===== config.mk =====
export PLATFORM = asap7
export DESIGN_NAME = gmi_arbiter
export DESIGN_NICKNAME = d
export VERILOG_FILES = /design/src/rtl/gmi_arbiter_pkg.sv /design/src/rtl/gmi_rr_picker.sv /design/src/rtl/gmi_arbiter.sv
export SDC_FILE = /design/constraint.sdc
export NUM_CORES = 1
export LEC_CHECK = 0
export ABC_CLOCK_PERIOD_IN_PS = 450
export BUFFER_PORTS_ARGS = -buffer_cell BUFx2_ASAP7_75t_R
export CORE_ASPECT_RATIO = 0.7
export CORE_MARGIN = 1
export CORE_UTILIZATION = 35
export CORNER = BC
export DETAILED_ROUTE_END_ITERATION = 10
export PLACE_DENSITY = 0.68
export SLEW_MARGIN = 20
export SYNTH_ARGS = -nofsm -noshare
export SYNTH_HDL_FRONTEND = slang
export SYNTH_SLANG_ARGS = --single-unit

===== constraint.sdc =====
# times in ps, capacitances in fF
create_clock -name clk -period 450 [get_ports clk]
set_clock_uncertainty 5 [all_clocks]
set_input_delay 135 -clock clk [delete_from_list [all_inputs] [get_ports clk]]
set_output_delay 135 -clock clk [all_outputs]
set_load 10 [all_outputs]

===== src/rtl/gmi_arbiter_pkg.sv =====
// Shared types and response codes for the GMI arbiter slice.
// Optional response watchdog is enabled with GMI_ARB_TIMEOUT_EN.
`ifndef GMI_DATA_W
`define GMI_DATA_W 32
`endif
`ifndef GMI_ADDR_W
`define GMI_ADDR_W 32
`endif
`ifndef GMI_RSP_OKAY
`define GMI_RSP_OKAY 2'b00
`endif
`ifndef GMI_RSP_TIMEOUT
`define GMI_RSP_TIMEOUT 2'b11
`endif

package gmi_arbiter_pkg;

  typedef enum logic [1:0] {
    ST_IDLE = 2'd0,
    ST_REQ  = 2'd1,
    ST_RESP = 2'd2,
    ST_ERR  = 2'd3
  } arb_state_e;

  localparam logic [1:0] RSP_OKAY    = `GMI_RSP_OKAY;
  localparam logic [1:0] RSP_TIMEOUT = `GMI_RSP_TIMEOUT;

endpackage


===== src/rtl/gmi_rr_picker.sv =====
// Combinational round-robin picker: first asserted request scanning up from last+1.
module gmi_rr_picker #(
  parameter int NUM_M = 4,
  parameter int IDW   = $clog2(NUM_M)
) (
  input  logic [NUM_M-1:0] req,
  input  logic [IDW-1:0]   last,
  output logic             gnt_valid,
  output logic [IDW-1:0]   gnt_idx
);

  int unsigned idx;

  always_comb begin
    gnt_valid = 1'b0;
    gnt_idx   = '0;
    idx       = 0;
    for (int unsigned k = 1; k <= NUM_M; k++) begin
      idx = (32'(last) + k) % NUM_M;
      if (!gnt_valid && req[IDW'(idx)]) begin
        gnt_valid = 1'b1;
        gnt_idx   = IDW'(idx);
      end
    end
  end

endmodule


===== src/rtl/gmi_arbiter.sv =====
// Round-robin arbiter sharing one GMI target among NUM_M masters, one transaction in flight.
// Define GMI_ARB_TIMEOUT_EN to add the response watchdog and ERR state.
`ifndef GMI_DATA_W
`define GMI_DATA_W 32
`endif
`ifndef GMI_ADDR_W
`define GMI_ADDR_W 32
`endif

module gmi_arbiter #(
  parameter int NUM_M      = 4,
  parameter int DATA_WIDTH = `GMI_DATA_W,
  parameter int ADDR_WIDTH = `GMI_ADDR_W,
  parameter int TIMEOUT    = 255,
  parameter int IDW        = $clog2(NUM_M)
) (
  input  logic                          clk,
  input  logic                          rst_n,
  input  logic [NUM_M-1:0]              m_req_valid,
  output logic [NUM_M-1:0]              m_req_ready,
  input  logic [NUM_M-1:0]              m_req_write,
  input  logic [NUM_M*ADDR_WIDTH-1:0]   m_req_addr,
  input  logic [NUM_M*DATA_WIDTH-1:0]   m_req_wdata,
  output logic [NUM_M-1:0]              m_rsp_valid,
  input  logic [NUM_M-1:0]              m_rsp_ready,
  output logic [2*NUM_M-1:0]            m_rsp_status,
  output logic [NUM_M*DATA_WIDTH-1:0]   m_rsp_rdata,
  output logic                          s_req_valid,
  output logic                          s_req_write,
  input  logic                          s_req_ready,
  output logic [ADDR_WIDTH-1:0]         s_req_addr,
  output logic [DATA_WIDTH-1:0]         s_req_wdata,
  input  logic                          s_rsp_valid,
  input  logic [1:0]                    s_rsp_status,
  input  logic [DATA_WIDTH-1:0]         s_rsp_rdata,
  output logic                          s_rsp_ready,
  output logic                          busy,
  output logic [IDW-1:0]                grant_id
);

  import gmi_arbiter_pkg::*;

  arb_state_e     state;
  logic [IDW-1:0] last;
  logic           pick_valid;
  logic [IDW-1:0] pick_idx;

  gmi_rr_picker #(
    .NUM_M (NUM_M),
    .IDW   (IDW)
  ) u_picker (
    .req       (m_req_valid),
    .last      (last),
    .gnt_valid (pick_valid),
    .gnt_idx   (pick_idx)
  );

`ifdef GMI_ARB_TIMEOUT_EN
  localparam int CW = (TIMEOUT < 1) ? 1 : $clog2(TIMEOUT + 1);
  logic [CW-1:0] tmo_cnt;
`endif

  always_ff @(posedge clk or negedge rst_n) begin
    if (!rst_n) begin
      state       <= ST_IDLE;
      last        <= IDW'(NUM_M - 1);
      grant_id    <= '0;
      busy        <= 1'b0;
      s_req_valid <= 1'b0;
      s_req_write <= 1'b0;
      s_req_addr  <= '0;
      s_req_wdata <= '0;
`ifdef GMI_ARB_TIMEOUT_EN
      tmo_cnt     <= '0;
`endif
    end else begin
      case (state)
        ST_IDLE: begin
          // The picker's winner always has valid set, so a pick is a handshake.
          if (pick_valid) begin
            s_req_valid <= 1'b1;
            s_req_write <= m_req_write[pick_idx];
            s_req_addr  <= m_req_addr[pick_idx*ADDR_WIDTH +: ADDR_WIDTH];
            s_req_wdata <= m_req_wdata[pick_idx*DATA_WIDTH +: DATA_WIDTH];
            grant_id    <= pick_idx;
            last        <= pick_idx;
            busy        <= 1'b1;
            state       <= ST_REQ;
          end
        end
        ST_REQ: begin
          if (s_req_ready) begin
            s_req_valid <= 1'b0;
            state       <= ST_RESP;
`ifdef GMI_ARB_TIMEOUT_EN
            tmo_cnt     <= '0;
`endif
          end
        end
        ST_RESP: begin
          if (s_rsp_valid && m_rsp_ready[grant_id]) begin
            busy  <= 1'b0;
            state <= ST_IDLE;
          end
`ifdef GMI_ARB_TIMEOUT_EN
          else if (tmo_cnt == CW'(TIMEOUT - 1)) begin
            state <= ST_ERR;
          end else begin
            tmo_cnt <= tmo_cnt + 1'b1;
          end
`endif
        end
`ifdef GMI_ARB_TIMEOUT_EN
        ST_ERR: begin
          if (m_rsp_ready[grant_id]) begin
            busy  <= 1'b0;
            state <= ST_IDLE;
          end
        end
`endif
        default: state <= ST_IDLE;
      endcase
    end
  end

  always_comb begin
    m_req_ready  = '0;
    m_rsp_valid  = '0;
    m_rsp_status = '0;
    m_rsp_rdata  = '0;
    s_rsp_ready  = 1'b0;
    case (state)
      ST_IDLE: begin
        if (pick_valid) m_req_ready[pick_idx] = 1'b1;
`ifdef GMI_ARB_TIMEOUT_EN
        s_rsp_ready = 1'b1;
`endif
      end
      ST_REQ: begin
`ifdef GMI_ARB_TIMEOUT_EN
        s_rsp_ready = 1'b1;
`endif
      end
      ST_RESP: begin
        m_rsp_valid[grant_id]                           = s_rsp_valid;
        m_rsp_status[2*grant_id +: 2]                   = s_rsp_status;
        m_rsp_rdata[grant_id*DATA_WIDTH +: DATA_WIDTH]  = s_rsp_rdata;
        s_rsp_ready                                     = m_rsp_ready[grant_id];
      end
`ifdef GMI_ARB_TIMEOUT_EN
      ST_ERR: begin
        // Late target responses are accepted and dropped while the error is pending.
        m_rsp_valid[grant_id]         = 1'b1;
        m_rsp_status[2*grant_id +: 2] = RSP_TIMEOUT;
        s_rsp_ready                   = 1'b1;
      end
`endif
      default: ;
    endcase
  end

endmodule

==> results of run 1 <==
[registers in the layout, summed over array words and instances (netlist names)]
name	cells
busy	1
state	2
s_req_addr	32
grant_id	2
s_req_write	1
last	2
s_req_valid	1
s_req_wdata	32
[synthesized netlist by cell type]
master | n | area share
BUFx6f | 9 | 0.013
BUFx4f | 6 | 0.0070
BUFx2 | 69 | 0.050
NAND2x1 | 4 | 0.0035
AND2x2 | 42 | 0.037
BUFx3 | 14 | 0.012
DFFASRHQNx1 | 73 | 0.28
NOR2x1 | 51 | 0.044
OA22x2 | 1 | 0.0015
AO32x1 | 3 | 0.0035
AND4x1 | 46 | 0.047
TIEHIx1 | 1 | 0.00044
OR2x2 | 1 | 0.00087
AOI221x1 | 65 | 0.13
OA211x2 | 48 | 0.056
AO21x1 | 6 | 0.0052
NAND2x2 | 1 | 0.0015
AOI21x1 | 3 | 0.0035
AND3x1 | 133 | 0.12
INVx1 | 80 | 0.035
OR3x1 | 3 | 0.0026
OA21x2 | 26 | 0.026
AOI22x1 | 66 | 0.096
OAI21x1 | 25 | 0.029
NOR3x1 | 1 | 0.0016
[power breakdown]
part           switching [W]  internal [W]  total, W
Sequential          0.000118      0.000455  0.000573
Clock              0.0000897     0.0000803  0.000170
Combinational        0.00145      0.000637   0.00209
Total                0.00166       0.00117   0.00283
[per-layer routing]
layer | vias to the layer above | part of all wire | routed length, um
M1 | 3864 | - | -
M2 | 5525 | 0.36 | 1400
M3 | 1029 | 0.41 | 1590
M4 | 365 | 0.14 | 564
M5 | 0 | 0.094 | 369
M6 | 0 | 0 | 0
M7 | - | 0 | 0
[cell type report]
type / instances / area (um2)
clock buffers: 13 / 1.47
flip-flops and latches: 73 / 27.7
fillers: 1547 / 143
repair buffers: 545 / 40.5
tie cells: 73 / 3.19
well taps: 104 / 3.03
clock inverters: 2 / 0.146
inverters: 80 / 3.50
multi-input cells: 525 / 61.0
[critical path: stages]
cell and delay (ps):
BUFx2 19, INVx1 14, AO32x1 29, NOR3x1 17
AND3x1 24, AND3x1 21, BUFx2 28
[through the flow]
step	std cells	area (um2)	hold slack [ps]	worst slack [ps]	total power, W
finish	1415	141	33.7	20.0	0.00283
CTS	1415	141	33.6	19.0	0.00283
detailed placement	1400	139	33.3	19.0	0.00266
global placement	1400	139	32.9	20.3	0.00265
floorplan	849	104	32.2	4.63	0.00232
global route	1415	141	34.3	12.8	0.00292
[worst min-delay path by stage]
stage,to,slack (ps)
3_5_place_dp,s_req_addr[19]$_DFFE_PN0P_,33
2_1_floorplan,s_req_addr[2]$_DFFE_PN0P_,32
5_1_grt,s_req_wdata[11]$_DFFE_PN0P_,34
4_1_cts,s_req_wdata[23]$_DFFE_PN0P_,34
3_3_place_gp,s_req_wdata[13]$_DFFE_PN0P_,33
6_report,s_req_wdata[29]$_DFFE_PN0P_,34
[kinds of logic after synthesis]
logic type | after synthesis | synth area share
other cells | 1 | 0.000436
buf+inv | 178 | 0.117
simple gates | 282 | 0.254
compound gates | 243 | 0.353
flops | 73 | 0.276
==> out/metrics.cfg, run 1 <==
[floorplan]
num_rows = 52
floorplan.core_area_um2 = 284
die-area_um2 = 360
start_util = 0.354
die_h_um = 16.2
num_io_pins = 520
die_w_um = 22.2

[critical_path]
reg2reg_slack_ps = 129
rr_startpoint = last[1]$_DFFE_PN1P_
worstPathArrival_ps = 290
rr_endpoint = s_req_addr[26]$_DFFE_PN0P_
start_kind = input port
endpoint = m_req_ready[2]
cp_max_fo = 7
path_class = in -> out
reg2reg_depth = 7
startpoint = m_req_valid[3]
cp_data_required_time_ps = 310
worstSetupEndpointType = output port

[timing]
worst_pin_slew_ps = 204
drv_slew = 0
setup_tns_ps = 0
grt_setup_unrepaired = no
hold_violations = 0
post-route-min-period_ps = 430
fmax_mhz = 2330
setup_viol = 0
period_share = 0.956
max-slew-margin-rel = 0.363

[layout]
num_antenna_cells = 0
most-common-layout-cells = BUFx2, AND3x1, INVx1
nNetsFinal = 1613
layout_commonest_cell = BUFx2
areaGrowthSynthToFinish_pct = 40.0
drive_gt1_frac = 0.519
final_util = 0.496

[synth]
ys_seq_area_frac = 0.276
ys_types = 25
synth_cells = 777
syn_avg_cell_area_um2 = 0.129
syn_area_um2 = 100
yosysWarningCount = 1
synth-seq-cells = 73

[cts]
cts-resized-gates = 0
cts_setup_buffers = 0
cts_buffers = 9
cts.sinks = 73
htreeDepth = 3
path_clk_slew_ps = 17
cts-hold-fix-buffers = 0
tritoncts = done
root_buffer = BUFx4
clockBufferDepth = 2
clk_latency_ps = 49

[pwr]
p_leak_nw = 74.2
peakVddDrop_mv = 5.21
pwr_density_cell_nw_per_um2 = 20200

[route]
first_iter_violations = 283
via_count = 10783
routed_wl_mm = 3.92
first_pass_iters = 4
routedWlPerCell_um = 2.77
antenna_left = 0
via_per_inst = 7.62
drc = 0

[global_routing]
grt_pass1_vias = 9468
grt_max_degree = 108
grt.total_usage = 0.125
grt_pass1_wl_mm = 5.66
grt.busiest_layer = M2
m4_usage = 0.0675
overflow = 0
m3_usage = 0.205
grt_use_m2 = 0.289

[placed_design]
place_hpwl_mm = 3.05
portBuffers = 519
gp_congestion = 0.617

[hold_path]
hold_depth = 1
hp-start = s_req_wdata[29]$_DFFE_PN0P_
hp-class = reg -> reg

[flow_run]
maxCapViolations = 0

[status]
status = completed

No activity file was read; power rests on OpenSTA's default activity.
==> run 2, diff against run 1 <==
--- a/config.mk
+++ b/config.mk
@@ -12,6 +12,8 @@
 export CORE_UTILIZATION = 35
 export CORNER = BC
 export DETAILED_ROUTE_END_ITERATION = 10
+export GPL_ROUTABILITY_DRIVEN = 0
+export MAX_ROUTING_LAYER = M5
 export PLACE_DENSITY = 0.68
 export SLEW_MARGIN = 20
 export SYNTH_ARGS = -nofsm -noshare
==> out/metrics.cfg, run 2 (same netlist as run 1, synthesis figures left out) <==
[status]
status = completed

[pwr]
p_leak_nw = 74.4
peakVddDrop_mv = 6.05
finalPower_w = 0.00285
pwr_density_cell_nw_per_um2 = 20300

[route]
routed_wl_mm = 3.94
via_per_inst = 7.72
drc = 0
via_count = 10910
routedWlPerCell_um = 2.79
antenna_left = 0
first_iter_violations = 290
first_pass_iters = 4

[timing]
max-slew-margin-rel = 0.256
hold_violations = 0
post-route-min-period_ps = 433
worst_pin_slew_ps = 238
drv_slew = 0
fmax_mhz = 2310
setup_tns_ps = 0
grt_setup_unrepaired = no
period_share = 0.963
holdWs_ps = 33.2
setup_viol = 0

[floorplan]
start_util = 0.354
die-area_um2 = 360
floorplan.core_area_um2 = 284
die_h_um = 16.2
num_rows = 52
die_w_um = 22.2
num_io_pins = 520

[critical_path]
cp_data_required_time_ps = 310
start_kind = input port
path_class = in -> out
worstPathArrival_ps = 293
cp_max_fo = 7
worstSetupEndpointType = output port

[flow_run]
maxCapViolations = 0

[layout]
layout_commonest_cell = BUFx2
drive_gt1_frac = 0.519
most-common-layout-cells = BUFx2, AND3x1, INVx1
num_antenna_cells = 0
top_regs = s_req_addr x32, s_req_wdata x32
nNetsFinal = 1611
fin_area_um2 = 141
final_util = 0.496
areaGrowthSynthToFinish_pct = 40.2

[global_routing]
grt.total_usage = 0.163
grt_pass1_vias = 9547
grt_pass1_wl_mm = 5.69
overflow = 0
grt_max_degree = 108

[cts]
clockBufferDepth = 2
tritoncts = done
cts.sinks = 73
path_clk_slew_ps = 19
clk_latency_ps = 49
root_buffer = BUFx4
cts-resized-gates = 0
cts_buffers = 9
cts_setup_buffers = 0
cts-hold-fix-buffers = 0
htreeDepth = 3

[placed_design]
portBuffers = 519
place_hpwl_mm = 3.06
place_area_um2 = 139

[hold_path]
hp-class = reg -> reg

==> run 2: cell count changes in the layout (fill, tap and decap cells not counted), sizes merged <==
cell | before | now
BUF | 558 | 556
INV | 82 | 83
==> run 2: worst paths after layout <==
| check | from | end | slack, ps | depth (start not counted) |
|---|---|---|---|---|
| setup / recovery | m_req_valid[3] | m_req_ready[2] | 17 | 7 |
| hold / removal | s_req_wdata[0]$_DFFE_PN0P_ | s_req_wdata[0]$_DFFE_PN0P_ | 33 | 1 |
| setup reg to reg | last[1]$_DFFE_PN1P_ | s_req_addr[11]$_DFFE_PN0P_ | 115 | 6 |
| hold reg to reg | s_req_wdata[0]$_DFFE_PN0P_ | s_req_wdata[0]$_DFFE_PN0P_ | 33 | 1 |
| max in group asynchronous | rst_n | s_req_addr[30]$_DFFE_PN0P_ | 260 | 2 |
| min in group asynchronous | rst_n | s_req_wdata[9]$_DFFE_PN0P_ | 93 | 1 |
==> run 2: area by class of cell <==
cell class / instances / area (um2)
clock buffers: 13 / 1.68
fillers: 1529 / 143
multi-input cells: 525 / 61.0
clock inverters: 3 / 0.248
repair buffers: 543 / 40.4
inverters: 80 / 3.50
well taps: 104 / 3.03
flip-flops and latches: 73 / 27.7
tie cells: 73 / 3.19
==> run 2: critical path, stage by stage <==
cell and delay (ps):
BUFx2 19, INVx1 14, AO32x1 30, NOR3x1 17
AND3x1 25, AND3x1 22, BUFx2 28
==> run 2: stage by stage <==
step | setup WS, ps | instances
floorplan | 4.63 | 849
global placement | 20.4 | 1398
detailed placement | 19.2 | 1398
CTS | 18.4 | 1414
global route | 11.0 | 1414
finish | 16.5 | 1414
==> run 2: where the power goes <==
group	internal [W]	switching (W)	total (W)
clock network	0.0000964	0.0000947	0.000191
registers	0.000455	0.000119	0.000574
logic	0.000634	0.00145	0.00209
==> run 2: per-layer routing <==
layer / wire length [um] / global-route usage / vias to the layer above
M3: 1540 / 0.201 / 1070
M4: 537 / 0.0615 / 392
M7: 0 / - / -
M5: 412 / 0.0728 / 0
M6: 0 / - / 0
M2: 1440 / 0.291 / 5587
M1: - / - / 3861
==> run 3, diff against run 2 <==
--- a/config.mk
+++ b/config.mk
@@ -6,7 +6,7 @@
 export NUM_CORES = 1
 export LEC_CHECK = 0
 export ABC_CLOCK_PERIOD_IN_PS = 450
-export BUFFER_PORTS_ARGS = -buffer_cell BUFx2_ASAP7_75t_R
+export BUFFER_PORTS_ARGS = -buffer_cell BUFx4_ASAP7_75t_R
 export CORE_ASPECT_RATIO = 0.7
 export CORE_MARGIN = 1
 export CORE_UTILIZATION = 35
==> out/metrics.cfg, run 3 (same netlist as run 1, synthesis figures left out) <==
[status]
status = completed

[cts]
clockBufferDepth = 2
path_clk_slew_ps = 19
cts.sinks = 73
cts_setup_buffers = 0
cts_buffers = 9
clk_latency_ps = 48
cts-hold-fix-buffers = 0
htreeDepth = 3
cts-resized-gates = 0
tritoncts = done
root_buffer = BUFx4

[floorplan]
floorplan.core_area_um2 = 284
die_h_um = 16.2
num_io_pins = 520
start_util = 0.354
num_rows = 52
die-area_um2 = 360
die_w_um = 22.2

[hold_path]
hp-class = reg -> reg

[global_routing]
grt_pass1_wl_mm = 5.87
grt.total_usage = 0.171
overflow = 0
grt_max_degree = 108
grt_pass1_vias = 9420

[pwr]
pwr-share-seq = 0.194
combPwrFrac = 0.745
pwr_density_cell_nw_per_um2 = 19200
intPower_w = 0.00132
switchingPower_w = 0.00166
p_leak_nw = 91.5
power_frac_clock = 0.062
switching_share = 0.557
peakVddDrop_mv = 7.54

[timing]
hold_violations = 0
worst_pin_slew_ps = 213
period_share = 0.953
fin_ws_ps = 21.0
drv_slew = 0
grt_setup_unrepaired = no
post-route-min-period_ps = 429
setup_tns_ps = 0
max-slew-margin-rel = 0.335
fmax_mhz = 2330
setup_viol = 0

[layout]
num_antenna_cells = 0
most-common-layout-cells = BUFx4, AND3x1, INVx1
areaGrowthSynthToFinish_pct = 54.4
layout_commonest_cell = BUFx4
nNetsFinal = 1605
top_regs = s_req_addr x32, s_req_wdata x32
fin_area_um2 = 155
drive_gt1_frac = 0.517

[route]
first_iter_violations = 222
drc = 0
via_per_inst = 7.64
routedWlPerCell_um = 2.90
first_pass_iters = 4
via_count = 10754
routed_wl_mm = 4.09
antenna_left = 0

[critical_path]
startpoint = m_req_valid[3]
rr_startpoint = last[1]$_DFFE_PN1P_
reg2reg_slack_ps = 125
cp_max_fo = 7
cp_data_required_time_ps = 310
endpoint = m_req_ready[2]
worstSetupEndpointType = output port
worstPathArrival_ps = 289
path_class = in -> out
reg2reg_depth = 7
start_kind = input port
rr_endpoint = s_req_wdata[20]$_DFFE_PN0P_

[placed_design]
dp_slack_ps = 21.2
portBuffers = 519
place_area_um2 = 153
place_hpwl_mm = 3.14

[flow_run]
maxCapViolations = 0

[run 3: cell types whose count changed in the layout (fill, tap and decap cells not counted), sizes merged]
cell	previous run	this run
BUF	556	550
[run 3: how the worst min path moves through the flow]
stage,start,end,cells past startpoint
2_1_floorplan,s_req_addr[2]$_DFFE_PN0P_,s_req_addr[2]$_DFFE_PN0P_,1
3_3_place_gp,s_req_wdata[23]$_DFFE_PN0P_,s_req_wdata[23]$_DFFE_PN0P_,1
3_5_place_dp,s_req_wdata[3]$_DFFE_PN0P_,s_req_wdata[3]$_DFFE_PN0P_,1
4_1_cts,s_req_wdata[3]$_DFFE_PN0P_,s_req_wdata[3]$_DFFE_PN0P_,1
5_1_grt,s_req_addr[3]$_DFFE_PN0P_,s_req_addr[3]$_DFFE_PN0P_,1
6_report,s_req_wdata[7]$_DFFE_PN0P_,s_req_wdata[7]$_DFFE_PN0P_,1
[run 3: through the flow]
| stage | util | hold slack, ps | power [W] | instances |
|---|---|---|---|---|
| after floorplan | - | 32.2 | 0.00232 | 849 |
| after global placement | 0.540 | 33.1 | 0.00279 | 1392 |
| after detailed placement | 0.540 | 33.3 | 0.00280 | 1392 |
| after CTS | 0.547 | 33.5 | 0.00298 | 1408 |
| after global routing | 0.547 | 34.1 | 0.00307 | 1408 |
| final | 0.547 | 33.2 | 0.00298 | 1408 |
[run 3: layout make-up]
| class | count | area, um2 |
|---|---|---|
| sequential | 73 | 27.7 |
| fill | 1544 | 129 |
| inverter | 80 | 3.50 |
| multi-input combinational | 525 | 61.0 |
| clock inverter | 3 | 0.248 |
| clock buffer | 13 | 1.57 |
| timing repair buffer | 537 | 54.8 |
| tap | 104 | 3.03 |
| tie | 73 | 3.19 |
[run 3: critical path: stages]
cell,delay (ps)
BUFx4,20
INVx1,12
AO32x1,29
NOR3x1,17
AND3x1,24
AND3x1,21
BUFx4,26
[run 3: power by group through the flow]
stage	Combinational, W	Clock (W)	Sequential (W)
after floorplan	0.00178	0	0.000547
after global placement	0.00220	0	0.000584
after detailed placement	0.00221	0	0.000586
after CTS	0.00222	0.000186	0.000578
after global routing	0.00229	0.000194	0.000587
final	0.00222	0.000184	0.000578
[run 3: routing by layer]
layer,GRT usage,wire length [um],up-vias
M7,-,0,-
M6,-,0,0
M5,0.0751,415,0
M4,0.0697,538,388
M3,0.211,1630,1003
M2,0.300,1500,5514
M1,-,-,3849
